==> src/rtl/line_arbiter.sv <==
// Shared cache-line arbiter: N caches request line reads/writes, one
// transaction at a time is forwarded to the downstream line adaptor.
module line_arbiter #(
   parameter int NUM_PORTS  = 2,
   parameter int LINE_WIDTH = 256,
   parameter int ADDR_WIDTH = 32,
   parameter int RR_MODE    = 1
) (
   input  logic                             clk,
   input  logic                             rst,
   input  logic [NUM_PORTS-1:0]             req_read_i,
   input  logic [NUM_PORTS-1:0]             req_write_i,
   input  logic [NUM_PORTS*ADDR_WIDTH-1:0]  req_addr_i,
   input  logic [NUM_PORTS*LINE_WIDTH-1:0]  req_wdata_i,
   output logic [LINE_WIDTH-1:0]            req_rdata_o,
   output logic [NUM_PORTS-1:0]             req_resp_o,
   output logic                             mem_read_o,
   output logic                             mem_write_o,
   output logic [ADDR_WIDTH-1:0]            mem_addr_o,
   output logic [LINE_WIDTH-1:0]            mem_wdata_o,
   input  logic [LINE_WIDTH-1:0]            mem_rdata_i,
   input  logic                             mem_resp_i,
   output logic [$clog2(NUM_PORTS)-1:0]     grant_o,
   output logic                             busy_o
);

   localparam int GW = $clog2(NUM_PORTS);

   typedef enum logic [1:0] {
      IDLE  = 2'd0,
      ISSUE = 2'd1,
      RESP  = 2'd2
   } state_t;

   state_t                state;
   state_t                state_nxt;
   logic [GW-1:0]         grant;
   logic [GW-1:0]         last;
   logic [ADDR_WIDTH-1:0] addr;
   logic [LINE_WIDTH-1:0] wdata;
   logic [LINE_WIDTH-1:0] rdata;
   logic                  op_write;

   logic [NUM_PORTS-1:0]  req;
   logic                  found;
   logic [GW-1:0]         winner;
   logic [GW-1:0]         idx;

   // Search order starts just after the last winner in RR mode,
   // at port 0 in fixed mode.
   always_comb begin
      req    = req_read_i | req_write_i;
      found  = 1'b0;
      winner = '0;
      idx    = '0;
      for (int i = 0; i < NUM_PORTS; i++) begin
         if (RR_MODE != 0)
            idx = GW'((int'(last) + 1 + i) % NUM_PORTS);
         else
            idx = GW'(i);
         if (!found && req[idx]) begin
            found  = 1'b1;
            winner = idx;
         end
      end
   end

   always_comb begin
      state_nxt = state;
      unique case (state)
         IDLE:    if (found) state_nxt = ISSUE;
         ISSUE:   if (mem_resp_i) state_nxt = RESP;
         RESP:    state_nxt = IDLE;
         default: state_nxt = IDLE;
      endcase
   end

   always_ff @(posedge clk or posedge rst) begin
      if (rst) begin
         state    <= IDLE;
         grant    <= '0;
         last     <= GW'(NUM_PORTS - 1);
         addr     <= '0;
         wdata    <= '0;
         rdata    <= '0;
         op_write <= 1'b0;
      end else begin
         state <= state_nxt;
         if (state == IDLE && found) begin
            grant    <= winner;
            last     <= winner;
            addr     <= req_addr_i[winner*ADDR_WIDTH +: ADDR_WIDTH];
            wdata    <= req_wdata_i[winner*LINE_WIDTH +: LINE_WIDTH];
            // a simultaneous read on the same port is dropped
            op_write <= req_write_i[winner];
         end
         if (state == ISSUE && mem_resp_i)
            rdata <= mem_rdata_i;
      end
   end

   always_comb begin
      mem_read_o  = 1'b0;
      mem_write_o = 1'b0;
      mem_addr_o  = '0;
      mem_wdata_o = '0;
      req_resp_o  = '0;
      if (state == ISSUE) begin
         mem_read_o  = !op_write;
         mem_write_o = op_write;
         mem_addr_o  = addr;
         mem_wdata_o = wdata;
      end
      if (state == RESP)
         req_resp_o[grant] = 1'b1;
   end

   assign req_rdata_o = rdata;
   assign grant_o     = grant;
   assign busy_o      = (state != IDLE);

endmodule

==> config.mk <==
export PLATFORM = ihp-sg13g2
export DESIGN_NAME = line_arbiter
export DESIGN_NICKNAME = d
export VERILOG_FILES = /design/src/rtl/line_arbiter.sv
export SDC_FILE = /design/constraint.sdc
export NUM_CORES = 1
export LEC_CHECK = 0
export BUFFER_PORTS_ARGS = -buffer_cell sg13g2_buf_1
export CAP_MARGIN = 0
export CORE_AREA = 24 24 447 450
export DETAILED_ROUTE_END_ITERATION = 16
export DIE_AREA = 0 0 471 474
export GPL_TIMING_DRIVEN = 1
export MAX_ROUTING_LAYER = Metal4
export PLACE_DENSITY = 0.51
export REMOVE_ABC_BUFFERS = 1
export SLEW_MARGIN = 25
export SYNTH_ARGS = -nofsm -noshare
export SYNTH_HDL_FRONTEND = slang
export SYNTH_SLANG_ARGS = --single-unit
==> constraint.sdc <==
create_clock -name clk -period 12.5 [get_ports clk]
set_input_delay 1.875 -clock clk [delete_from_list [all_inputs] [get_ports clk]]
set_output_delay 1.875 -clock clk [all_outputs]
set_load 0.005 [all_outputs]
==> ihp-sg13g2_excerpts/config.mk <==
# Some lines of ihp-sg13g2/config.mk
# The design's config.mk overrides what is set with ?=.
export DONT_USE_CELLS += \
sg13g2_lgcp_1 \
sg13g2_sighold \
sg13g2_slgcp_1 \
sg13g2_dfrbp_2
export IO_PLACER_V ?= Metal2
export IO_PLACER_H ?= Metal3
export MIN_ROUTING_LAYER    ?= Metal2
export MAX_ROUTING_LAYER    ?= Metal5
==> ihp-sg13g2_excerpts/tech.lef <==
# Some lines of ihp-sg13g2/lef/sg13g2_tech.lef
LAYER Metal2
  TYPE ROUTING ;
  DIRECTION VERTICAL ;
  PITCH 0.48 ;
  WIDTH 0.20 ;
END Metal2
LAYER Metal3
  TYPE ROUTING ;
  DIRECTION HORIZONTAL ;
  PITCH 0.42 ;
  WIDTH 0.20 ;
END Metal3
LAYER Metal4
  TYPE ROUTING ;
  DIRECTION VERTICAL ;
  PITCH 0.48 ;
  WIDTH 0.20 ;
END Metal4
LAYER Metal5
  TYPE ROUTING ;
  DIRECTION HORIZONTAL ;
  PITCH 0.42 ;
  WIDTH 0.20 ;
END Metal5
# Some lines of ihp-sg13g2/lef/sg13g2_stdcell.lef
SITE CoreSite
  CLASS CORE ;
  SIZE 0.48 BY 3.78 ;
END CoreSite
==> ihp-sg13g2_excerpts/setRC.tcl <==
# Some lines of ihp-sg13g2/setRC.tcl
# kohm/um and pF/um, for estimates until the routed wires are extracted.
set_layer_rc -layer Metal2 -resistance 2.53519E-03 -capacitance 1.69121E-04
set_layer_rc -layer Metal3 -resistance 1.54329E-03 -capacitance 1.82832E-04
set_layer_rc -layer Metal4 -resistance 6.31424E-04 -capacitance 1.66454E-04
set_layer_rc -layer Metal5 -resistance 6.84051E-04 -capacitance 8.57431E-05
set_wire_rc -signal -resistance 2.07259E-03 -capacitance 1.73072E-04
set_wire_rc -clock -resistance 2.48603E-03 -capacitance 1.44812E-04
==> ihp-sg13g2_excerpts/cells.lib <==
/* Excerpt of the cell library that the flow read, with its values unchanged. Cells: for some kinds
   of gate, the type with the most instances after synthesis of the first run. It also covers part
   of the worst setup path after synthesis of the first run. Delay tables are given for some arcs of
   that path. Of an arc's conditions, only those that set its delay on the path are kept. Further
   tables are examples, with their first few index points only. Everything else is left out. */
/* ihp-sg13g2/lib/sg13g2_stdcell_typ_1p20V_25C.lib */
library (sg13g2_stdcell_typ_1p20V_25C) {
  delay_model : table_lookup;
  capacitive_load_unit (1,pf);
  leakage_power_unit : "1pW";
  time_unit : "1ns";
  voltage_unit : "1V";
  nom_temperature : 25;
  nom_voltage : 1.2;
  operating_conditions (sg13g2_stdcell_typ_1p20V_25C) {
    process : 1;
    temperature : 25;
    voltage : 1.2;
  }
  lu_table_template (TIMING_DELAY_7x7ds1) {
    variable_1 : input_net_transition;
    variable_2 : total_output_net_capacitance;
  }
  power_lut_template (passive_POWER_7x1ds1) {
    variable_1 : input_transition_time;
  }
  cell (sg13g2_a22oi_1) {
    area : 10.8486;
    cell_leakage_power : 138.865;
    pin (Y) {
      direction : "output";
      function : "!((A1*A2)+(B1*B2))";
      timing () {
        related_pin : "B2";
        timing_sense : negative_unate;
        timing_type : combinational;
        when : "(A1 * !A2)";
        cell_rise (TIMING_DELAY_7x7ds1) {
          index_1 ("0.0186, 0.0966, 0.174, 0.3294, 0.6408, 1.263, 2.5074");
          index_2 ("0.001, 0.0234, 0.039, 0.0648, 0.108, 0.18, 0.3");
          values ( \
            "0.0488768, 0.181292, 0.271338, 0.41983, 0.66821, 1.08206, 1.77091", \
            "0.0767183, 0.216653, 0.307048, 0.455959, 0.704842, 1.11851, 1.80894", \
            "0.0944001, 0.250369, 0.341671, 0.49049, 0.739276, 1.15394, 1.84245", \
            "0.118289, 0.310258, 0.410019, 0.563008, 0.81227, 1.22599, 1.91567", \
            "0.150558, 0.4019, 0.523683, 0.69707, 0.958837, 1.37604, 2.06512", \
            "0.191179, 0.527392, 0.684325, 0.902302, 1.20882, 1.66016, 2.35871", \
            "0.240286, 0.68933, 0.902984, 1.18863, 1.58235, 2.12844, 2.91052" \
          );
        }
      }
    }
    pin (A1) {
      direction : "input";
      capacitance : 0.00310361;
    }
    pin (A2) {
      direction : "input";
      capacitance : 0.00309569;
    }
    pin (B1) {
      direction : "input";
      capacitance : 0.00303787;
    }
    pin (B2) {
      direction : "input";
      capacitance : 0.00301539;
    }
  }
  cell (sg13g2_buf_4) {
    area : 14.5152;
    pin (X) {
      direction : "output";
      function : "A";
      timing () {
        related_pin : "A";
        timing_sense : positive_unate;
        timing_type : combinational;
        cell_rise (TIMING_DELAY_7x7ds1) {
          index_1 ("0.0186, 0.0966, 0.174, 0.3294, 0.6408, 1.263, 2.5074");
          index_2 ("0.001, 0.0936, 0.156, 0.2592, 0.432, 0.72, 1.2");
          values ( \
            "0.0708627, 0.146472, 0.190494, 0.262318, 0.382614, 0.582578, 0.915767", \
            "0.112562, 0.189354, 0.233147, 0.305124, 0.425221, 0.625319, 0.958699", \
            "0.142069, 0.221334, 0.264958, 0.336668, 0.456993, 0.657009, 0.989728", \
            "0.186016, 0.270647, 0.313167, 0.384914, 0.504516, 0.704125, 1.03711", \
            "0.250398, 0.343617, 0.387176, 0.458528, 0.576566, 0.774763, 1.10751", \
            "0.343592, 0.452729, 0.497676, 0.567669, 0.685707, 0.882699, 1.21466", \
            "0.476174, 0.609273, 0.659483, 0.731131, 0.84833, 1.04444, 1.3752" \
          );
        }
      }
    }
    pin (A) {
      direction : "input";
      capacitance : 0.00370215;
    }
  }
  cell (sg13g2_dfrbpq_1) {
    area : 48.9888;
    cell_leakage_power : 510.516;
    pin (Q) {
      direction : "output";
      function : "IQ";
    }
    pin (CLK) {
      direction : "input";
      capacitance : 0.00276968;
      internal_power () {
        rise_power (passive_POWER_7x1ds1) {
          index_1 ("0.0186, 0.0966");
          values ( \
            "0.0110468, 0.0106605" \
          );
        }
      }
    }
    pin (D) {
      direction : "input";
      capacitance : 0.00141962;
    }
    pin (RESET_B) {
      direction : "input";
      capacitance : 0.00508666;
    }
    ff (IQ,IQN) {
      clear : "RESET_B'";
      clocked_on : "CLK";
      next_state : "D";
    }
  }
  cell (sg13g2_inv_1) {
    area : 5.4432;
    cell_leakage_power : 63.0032;
    pin (Y) {
      direction : "output";
      function : "!(A)";
    }
    pin (A) {
      direction : "input";
      capacitance : 0.00286745;
    }
  }
  cell (sg13g2_nand2_1) {
    area : 7.2576;
    cell_leakage_power : 81.2456;
    pin (Y) {
      direction : "output";
      function : "!(A*B)";
    }
    pin (A) {
      direction : "input";
      capacitance : 0.00288593;
    }
    pin (B) {
      direction : "input";
      capacitance : 0.00297812;
    }
  }
  cell (sg13g2_nor2_1) {
    area : 7.2576;
    cell_leakage_power : 82.9235;
    pin (Y) {
      direction : "output";
      function : "!(A+B)";
    }
    pin (A) {
      direction : "input";
      capacitance : 0.00304068;
    }
    pin (B) {
      direction : "input";
      capacitance : 0.00291906;
    }
  }
}
Cells and area after synthesis of the first run, for the excerpt's cell types
instances and area
  cell              count  area of all instances (µm²)
  dfrbpq_1          549    26894.9
  nand2_1           292    2119.2
  inv_1             292    1589.4
  nor2_1            291    2112.0
  a22oi_1           288    3124.4
  buf_4             54     783.8
  other types (14)  701    10547.1
  all cells         2467   47170.8

Cell delays on the worst setup path before layout of the first run
Ideal clock, no wire load.

start of the path
  path type = input port to flip-flop
  arrival at the input port = 1.8750 ns

arcs
  cell     timing arc  edge in and out  input slew (ns)  fanout  output load (pF)  arc delay (ns)
  or2_1    A to X      fall to fall     0.0000           2       0.0058            0.0994
  a21oi_1  A2 to Y     fall to rise     0.0357           1       0.0087            0.1067
  buf_8    A to X      rise to rise     0.0993           10      0.0448            0.1120
  buf_8    A to X      rise to rise     0.0388           10      0.0386            0.0804
  buf_4    A to X      rise to rise     0.0334           10      0.0617            0.1285
  a21oi_2  A2 to Y     rise to fall     0.0770           1       0.0030            0.0661
  a22oi_1  B2 to Y     fall to rise     0.0352           1       0.0014            0.0572

at the end point
  arrival = 2.5254 ns
  required time = 12.3729 ns
  slack = 9.8475 ns

==> results.py, run 1 <==
metrics = {
    "routing": {
        "antenna_left": 0,
        "wl_per_cell_um": 48.6,
        "wl_metal3_um": 92300,
        "via_per_inst": 5.92,
        "routed_wirelength_um": 200000,
        "metal2_length_um": 102000,
        "dr_total_vias": 24400,
        "drtPass1Iterations": 5,
        "dr_wl_metal4_um": 5710,
        "drc": 0,
        "drt_iter0_drc": 1413,
    },
    "worst_setup_path": {
        "rr_worst_depth": 11,
        "startpoint": "state[1]",
        "end_kind": "output pin",
        "crit_chain": "inv_1 > nand2_1 > buf_1 > buf_1 > buf_1 > buf_1 > buf_1 > buf_1 > buf_1 > buf_1 > nor2_1 > buf_1",
        "crit_type": "reg -> out",
        "required_ns": 10.62,
        "path_common_cell": "buf_1",
        "critPathSlowestCell": "buf_1",
        "crit_path_max_incr_delay_ns": 0.26,
        "cp-start-kind": "flop",
        "r2r-start": "state[0]",
        "crit_fanout": 8,
        "cp.arrival_ns": 2.51,
    },
    "global_route": {
        "grt_util_all_layers": 0.153,
        "top_usage_layer": "Metal2",
        "grt_max_degree": 17,
        "use_metal3": 0.183,
        "grt_pass1_wl_um": 260000,
        "grt_pass1_vias": 26000,
        "grt-ovfl-total": 0,
        "use_metal2": 0.265,
        "grt_antenna_before_repair": 13,
        "grtUsagemetal4": 0.00412,
    },
    "sta": {
        "setup_viol": 0,
        "period_share": 0.351,
        "fanout_violations": 1,
        "fin_ws_ns": 8.11,
        "hold_violations": 0,
        "relSlewSlack": 0.852,
        "drv_slew": 0,
        "fmax_ghz": 0.228,
        "finalCriticalPeriod_ns": 4.39,
        "tns_ns": 0,
        "tightest_slew_ns": 0.370,
        "rsz0062_at_grt": "false",
        "clock-skew-final_ns": 0.0305,
    },
    "pwr": {
        "switching_share": 0.300,
        "p_comb_frac": 0.327,
        "vdd_drop_max_mv": 2.19,
        "p_switching_mw": 2.45,
        "p_clk_frac": 0.210,
        "p_leak_nw": 7690,
        "power.density_nw_per_um2": 134,
        "p_int_mw": 5.72,
        "p_seq_frac": 0.463,
    },
    "synthesis": {
        "synthCells": 2467,
        "ys_types": 20,
        "ys_ff_latch": 549,
        "synth_warnings": 1,
        "netlist_area_um2": 47200,
        "synth_seq_area_share": 0.570,
        "synth.avg_cell_area_um2": 19.1,
    },
    "clocking": {
        "cts_sinks": 549,
        "cts_buffers": 86,
        "cts_root_buf": "buf_16",
        "clk_pin_slew_ns": 0.03,
        "cts_tree": "built",
        "cts_hold_buf": 0,
        "clkLatencyLatePin_ns": 0.35,
        "cts_resized": 0,
        "cts_max_path_buffers": 3,
        "postCtsSetupBuffers": 0,
        "htreeDepth": 4,
    },
    "placement": {
        "place_area_um2": 56700,
        "hpwl_um": 177000,
        "gp_congestion": 0.903,
        "pre_cts_ws_ns": 7.93,
        "portBuffers": 1388,
    },
    "floorplanning": {
        "row_count": 112,
        "fp.dieH_um": 474,
        "core_area_um2": 179000,
        "n_tap_cell": 0,
        "die_w_um": 471,
        "start_util": 0.264,
        "ios": 1389,
        "die_area_um2": 223000,
    },
    "final_layout": {
        "area_growth_pct": 29.6,
        "drive_gt1_frac": 0.0555,
        "fin_nets": 4952,
        "stdcell_area_um2": 61100,
    },
    "min_path": {
        "hold_depth": 2,
        "hp-start": "wdata[198]",
        "worstHoldPathType": "reg -> reg",
    },
    "job": {
        "drv_cap": 0,
    },
    "status": {
        "violations": "fanout limit",
        "outcome": "complete, but fails checks",
    },
}
worst paths after layout:
path	endpoint	slack, ns
setup / recovery	mem_wdata_o[108]	8.11
min in group asynchronous	req_rdata_o[249]	1.83
max in group asynchronous	wdata[38]	8.52
setup reg to reg	req_rdata_o[189]	9.63
hold reg to reg	wdata[198]	0.30
hold / removal	wdata[198]	0.30
flip-flops by register name, indices dropped and copies added (netlist names):
register	flops
last	1
addr	32
wdata	256
op_write	1
req_rdata_o	256
state	2
grant_o	1
logic make-up (layout without fill, tap and decap cells):
group / Yosys count / count (layout) / synth area share
and+or+nand+nor: 592 / 592 / 0.0915
AOI/OAI and AO/OA: 584 / 584 / 0.138
DFF: 549 / 549 / 0.570
buffers and inverters: 485 / 2141 / 0.101
muxes: 257 / 257 / 0.0989
other: 0 / 3 / 0
layout make-up:
type                    instances  area (um^2)
diodes                          3         16.3
clock buffers                  98         4420
fillers                     11700       118000
inverters                     292         1590
multi-input cells            1433        15500
flip-flops and latches        549        26900
repair buffers               1751        12700
power groups by stage:
stage / clock [mW] / sequential (mW) / combinational, mW
floorplan: 0 / 3.90 / 2.70
global placement: 0 / 3.79 / 2.71
detailed placement: 0 / 3.80 / 2.69
CTS: 1.72 / 3.79 / 2.71
global route: 1.79 / 3.84 / 2.97
finish: 1.71 / 3.79 / 2.68
cells in the mapped netlist:
cell type,count,share of area
buf_16,13,0.013
nor3_1,2,0.00038
nand2_1,292,0.045
buf_4,54,0.017
a21o_1,2,0.00054
and2_1,3,0.00058
buf_2,53,0.010
nor2b_1,1,0.00019
nor2_2,1,0.00023
inv_1,292,0.034
buf_8,49,0.025
or2_1,2,0.00038
buf_1,24,0.0037
nor2_1,291,0.045
mux2_1,257,0.099
a21oi_1,162,0.031
dfrbpq_1,549,0.57
a21oi_2,130,0.040
o21ai_1,2,0.00038
a22oi_1,288,0.066
worst max-delay path, delay by kind of cell, from the launching register on:
family / cells / cell delay [ns]
AND/OR/NAND/NOR: 2 / 0.19
buffers and inverters: 10 / 1.78
flip-flops: 1 / 0.19
metrics by stage:
| stage | power [mW] | std cells | hold WS, ns | util |
|---|---|---|---|---|
| global route | 8.60 | 4126 | 0.308 | 0.342 |
| CTS | 8.22 | 4123 | 0.300 | 0.341 |
| detailed placement | 6.50 | 4025 | 0.293 | 0.317 |
| global placement | 6.50 | 4025 | 0.289 | 0.317 |
| finish | 8.18 | 4126 | 0.300 | 0.342 |
| floorplan | 6.59 | 2274 | 0.277 | - |
cells in the final DEF (no fill, tap or decap):
cell          n
inv_1       292
a22oi_1     288
a21oi_1     162
nor3_1        2
buf_1      1751
or2_1         2
nor2_2        1
antennanp     3
buf_16       97
nand2_1     292
nor2_1      291
a21oi_2     130
mux2_1      257
o21ai_1       2
a21o_1        2
dfrbpq_1    549
buf_8         1
nor2b_1       1
and2_1        3
per-layer routing:
layer	vias up	part of all wire
Metal1	12000	-
Metal2	12000	0.51
Metal3	509	0.46
Metal4	0	0.028
Metal5	-	0
(Power assumes the default switching activity.)
==> run 2: changes to the inputs <==
--- a/config.mk
+++ b/config.mk
@@ -7,12 +7,12 @@
 export LEC_CHECK = 0
 export BUFFER_PORTS_ARGS = -buffer_cell sg13g2_buf_1
 export CAP_MARGIN = 0
-export CORE_AREA = 24 24 447 450
+export CORE_AREA = 24 24 445 448
 export DETAILED_ROUTE_END_ITERATION = 16
-export DIE_AREA = 0 0 471 474
+export DIE_AREA = 0 0 469 472
 export GPL_TIMING_DRIVEN = 1
 export MAX_ROUTING_LAYER = Metal4
-export PLACE_DENSITY = 0.51
+export PLACE_DENSITY = 0.53
 export REMOVE_ABC_BUFFERS = 1
 export SLEW_MARGIN = 25
 export SYNTH_ARGS = -nofsm -noshare
==> constraint.sdc (replaced) <==
create_clock -name clk -period 3.6 [get_ports clk]
set_input_delay 0.54 -clock clk [delete_from_list [all_inputs] [get_ports clk]]
set_output_delay 0.54 -clock clk [all_outputs]
set_load 0.005 [all_outputs]
==> results.py, run 2 (same netlist as run 1, synthesis figures left out) <==
metrics = {
    "status": {
        "outcome": "complete, but fails checks",
        "violations": "fanout limit",
    },
    "sta": {
        "finalCriticalPeriod_ns": 2.47,
        "fanout_violations": 1,
        "relSlewSlack": 0.773,
        "period_share": 0.685,
        "setup_viol": 0,
        "hold_violations": 0,
        "clock-skew-final_ns": 0.0142,
        "drv_slew": 0,
        "tightest_slew_ns": 0.568,
        "fmax_ghz": 0.406,
        "tns_ns": 0,
        "rsz0062_at_grt": "false",
    },
    "clocking": {
        "cts_hold_buf": 0,
        "cts_buffers": 86,
        "cts_sinks": 549,
        "postCtsSetupBuffers": 0,
        "clk_pin_slew_ns": 0.03,
        "htreeDepth": 4,
        "cts_resized": 0,
        "cts_tree": "built",
        "cts_max_path_buffers": 3,
        "clkLatencyLatePin_ns": 0.34,
        "cts_root_buf": "buf_16",
    },
    "final_layout": {
        "fillCellCount": 11500,
        "drive_gt1_frac": 0.0625,
        "fin_nets": 4976,
        "final_cells": 4154,
        "layout_commonest_cell": "buf_1",
        "final_cell_mix": "buf_1 (1,745), dfrbpq_1 (549), inv_1 (292), nand2_1 (292), nor2_1 (291)",
        "area_growth_pct": 30.3,
    },
    "global_route": {
        "grt_pass1_wl_um": 262000,
        "grt-ovfl-total": 0,
        "grt_max_degree": 17,
        "grt_util_all_layers": 0.156,
        "grt_antenna_before_repair": 13,
        "grt_pass1_vias": 26200,
    },
    "floorplanning": {
        "ios": 1389,
        "row_count": 111,
        "die_w_um": 469,
        "start_util": 0.267,
        "fp.dieH_um": 472,
        "n_tap_cell": 0,
        "core_area_um2": 177000,
        "die_area_um2": 221000,
    },
    "worst_setup_path": {
        "rr_worst_depth": 7,
        "r2r-start": "state[0]",
        "end_kind": "output pin",
        "cp.arrival_ns": 1.93,
        "startpoint": "state[1]",
        "crit_fanout": 8,
        "regToRegEndpoint": "req_rdata_o[104]",
        "cp-start-kind": "flop",
        "r2r_slack_ns": 1.74,
        "crit_type": "reg -> out",
        "required_ns": 3.06,
    },
    "pwr": {
        "power.density_nw_per_um2": 465,
        "p_leak_nw": 7520,
        "p_total_mw": 28.6,
        "vdd_drop_max_mv": 6.83,
    },
    "placement": {
        "gp_congestion": 0.892,
        "place_inst": 4049,
        "hpwl_um": 177000,
        "portBuffers": 1388,
    },
    "min_path": {
        "hold_depth": 2,
        "hp-start": "wdata[95]",
        "hold_path_end": "wdata[95]",
        "worstHoldPathType": "reg -> reg",
    },
    "job": {
        "drv_cap": 0,
    },
    "routing": {
        "via_per_inst": 5.93,
        "antenna_left": 0,
        "drt_iter0_drc": 1555,
        "drtPass1Iterations": 4,
        "drc": 0,
        "dr_total_vias": 24600,
        "routed_wirelength_um": 202000,
        "wl_per_cell_um": 48.6,
    },
}
[run 2: worst max path at each step]
stage	endpoint	slack, ns	depth (start not counted)
floorplan	addr[0]	-6.36	1
global placement	wdata[176]	1.11	9
detailed placement	wdata[20]	1.13	8
CTS	mem_addr_o[30]	0.95	9
global route	mem_addr_o[30]	0.79	9
finish	mem_addr_o[30]	1.13	9
[run 2: power by group]
| part | switching (mW) | internal [mW] |
|---|---|---|
| clock | 2.03 | 3.93 |
| sequential | 0.744 | 12.5 |
| combinational | 5.90 | 3.56 |
| total | 8.67 | 19.9 |
[run 2: critical path: stages, from the launching register on]
cell and delay, ns:
dfrbpq_1 0.18, inv_1 0.06, nand2_1 0.31, buf_1 0.27
buf_1 0.16, buf_1 0.12, buf_1 0.13, buf_1 0.15
nor2_1 0.09, buf_1 0.10
[run 2: area by class of cell]
class	instances	area, um^2	area share
repair buffers	1775	13000	0.212
diodes	7	38.1	0.000620
flip-flops and latches	549	26900	0.437
multi-input cells	1433	15500	0.252
inverters	292	1590	0.0258
clock buffers	98	4420	0.0719
[run 2: layer usage]
metal   global-route usage  wire length, um  share of wire
Metal4             0.00585             6020          0.030
Metal2               0.265           102000           0.51
Metal5                   -                0              0
Metal3               0.188            93400           0.46
[run 2: stage by stage]
| stage | setup WS, ns | hold slack (ns) | cell area (um^2) | util |
|---|---|---|---|---|
| 2_1_floorplan | -6.36 | 0.277 | 44000 | - |
| 3_3_place_gp | 1.11 | 0.288 | 57000 | 0.323 |
| 3_5_place_dp | 1.13 | 0.292 | 57000 | 0.323 |
| 4_1_cts | 0.952 | 0.262 | 61500 | 0.348 |
| 5_1_grt | 0.790 | 0.248 | 61500 | 0.348 |
| 6_report | 1.13 | 0.300 | 61500 | 0.348 |
==> run 3: changes to the inputs <==
--- a/config.mk
+++ b/config.mk
@@ -7,12 +7,12 @@
 export LEC_CHECK = 0
 export BUFFER_PORTS_ARGS = -buffer_cell sg13g2_buf_1
 export CAP_MARGIN = 0
-export CORE_AREA = 24 24 445 448
+export CORE_AREA = 24 24 447 450
 export DETAILED_ROUTE_END_ITERATION = 16
-export DIE_AREA = 0 0 469 472
+export DIE_AREA = 0 0 471 474
 export GPL_TIMING_DRIVEN = 1
 export MAX_ROUTING_LAYER = Metal4
-export PLACE_DENSITY = 0.53
+export PLACE_DENSITY = 0.51
 export REMOVE_ABC_BUFFERS = 1
 export SLEW_MARGIN = 25
 export SYNTH_ARGS = -nofsm -noshare
==> constraint.sdc (replaced) <==
create_clock -name clk -period 2.44 [get_ports clk]
set_input_delay 0.366 -clock clk [delete_from_list [all_inputs] [get_ports clk]]
set_output_delay 0.366 -clock clk [all_outputs]
set_load 0.005 [all_outputs]
==> results.py, run 3 (same netlist as run 1, synthesis figures left out) <==
metrics = {
    "final_layout": {
        "area_growth_pct": 31.6,
        "final_cell_mix": "buf_1 (1,753), dfrbpq_1 (549), inv_1 (293)",
        "final_core_util": 0.347,
        "drive_gt1_frac": 0.0715,
        "layout_commonest_cell": "buf_1",
        "fin_nets": 5024,
    },
    "worst_setup_path": {
        "required_ns": 2.07,
        "crit_chain": "inv_1 > nand2_2 > buf_8 > buf_4 > buf_2 > buf_1 > nor2_1 > buf_1",
        "crit_path_max_incr_delay_ns": 0.27,
        "path_common_cell": "buf_1",
        "crit_fanout": 8,
        "end_kind": "output pin",
        "r2r-start": "state[0]",
        "critPathTopFamily": "buffers and inverters",
        "cp.arrival_ns": 1.65,
        "critPathSlowestCell": "nand2_2",
        "cp-start-kind": "flop",
        "crit_type": "reg -> out",
        "path_buf_inv": 6,
        "startpoint": "state[1]",
    },
    "routing": {
        "wl_metal3_um": 93500,
        "via_per_inst": 5.95,
        "wl_per_cell_um": 48.7,
        "drtPass1Iterations": 5,
        "drc": 0,
        "antenna_left": 0,
        "routed.top_layer": "Metal4",
        "dr_wl_metal4_um": 5440,
        "metal2_length_um": 105000,
        "dr_total_vias": 25000,
        "drt_iter0_drc": 1516,
        "routed_wirelength_um": 204000,
    },
    "clocking": {
        "clk_pin_slew_ns": 0.03,
        "cts_buffers": 86,
        "cts_sinks": 549,
        "postCtsSetupBuffers": 0,
        "cts_resized": 1,
        "htreeDepth": 4,
        "cts_tree": "built",
        "cts_max_path_buffers": 3,
        "cts_root_buf": "buf_16",
        "cts_hold_buf": 0,
        "clkLatencyLatePin_ns": 0.35,
    },
    "floorplanning": {
        "ios": 1389,
        "start_util": 0.264,
        "die_area_um2": 223000,
        "die_w_um": 471,
        "n_tap_cell": 0,
        "row_count": 112,
        "fp.dieH_um": 474,
        "core_area_um2": 179000,
    },
    "global_route": {
        "grt_util_all_layers": 0.157,
        "grt_pass1_vias": 26500,
        "grt_max_degree": 17,
        "grt-ovfl-total": 0,
        "grt_antenna_before_repair": 13,
        "grt_pass1_wl_um": 266000,
    },
    "placement": {
        "hpwl_um": 180000,
        "portBuffers": 1388,
        "gp_congestion": 0.887,
    },
    "pwr": {
        "p_leak_nw": 7660,
        "power.density_nw_per_um2": 683,
        "vdd_drop_max_mv": 18.7,
        "p_total_mw": 42.4,
    },
    "sta": {
        "relSlewSlack": 0.854,
        "fmax_ghz": 0.497,
        "rsz0062_at_grt": "false",
        "setup_viol": 0,
        "tightest_slew_ns": 0.365,
        "finalCriticalPeriod_ns": 2.01,
        "period_share": 0.824,
        "holdWs_ns": 0.188,
        "drv_slew": 0,
        "clock-skew-final_ns": 0.0134,
        "tns_ns": 0,
        "hold_violations": 0,
        "fanout_violations": 1,
    },
    "status": {
        "violations": "fanout limit",
        "outcome": "complete, but fails checks",
    },
    "job": {
        "drv_cap": 0,
    },
    "min_path": {
        "hp-start": "req_wdata_i[231]",
        "worstHoldPathType": "in -> reg",
    },
}
## run 3: cell count changes in the layout (fill, tap and decap cells not counted), sizes merged
cell	before	now
antennanp	7	4
buf	1873	1920
inv	292	294
## run 3: layer usage
layer,vias to the layer above,GRT usage
Metal2,12300,0.277
Metal4,0,0.000597
Metal1,12200,-
Metal5,-,-
Metal3,553,0.187
## run 3: worst reg2reg max path: cells and delay by family (launching register included)
family | cells | stage delay (ns)
DFF | 1 | 0.23
muxes | 1 | 0.21
and+or+nand+nor | 2 | 0.46
buffers and inverters | 4 | 0.72
## run 3: final timing paths
path | endpoint | slack [ns] | cells after the start
max reg2reg | req_rdata_o[131] | 0.71 | 7
max | mem_wdata_o[185] | 0.43 | 8
max in group asynchronous | wdata[141] | 1.12 | 6
min in group asynchronous | op_write | 0.61 | 3
min reg2reg | wdata[248] | 0.30 | 2
min | wdata[231] | 0.19 | 3
## run 3: metrics by stage
step           setup WS [ns]  std cells  area, um^2
6_report               0.428       4200       62100
5_1_grt                0.181       4199       62100
4_1_cts                0.258       4196       62100
3_5_place_dp           0.463       4097       57700
3_3_place_gp           0.438       4095       57600
2_1_floorplan          -7.35       2274       44000
## run 3: area by class of cell
cell class / count / area (um^2)
clock buffers: 97 / 4400
multi-input cells: 1433 / 15500
repair buffers: 1823 / 13700
clock inverters: 2 / 12.7
diodes: 4 / 21.8
fillers: 11700 / 117000
flip-flops and latches: 549 / 26900
inverters: 292 / 1590
## run 3: where the power goes
part           internal (mW)  switching (mW)  total (mW)
registers               18.4            1.05        19.4
logic                   5.46            8.78        14.2
clock network           5.77            2.94        8.72
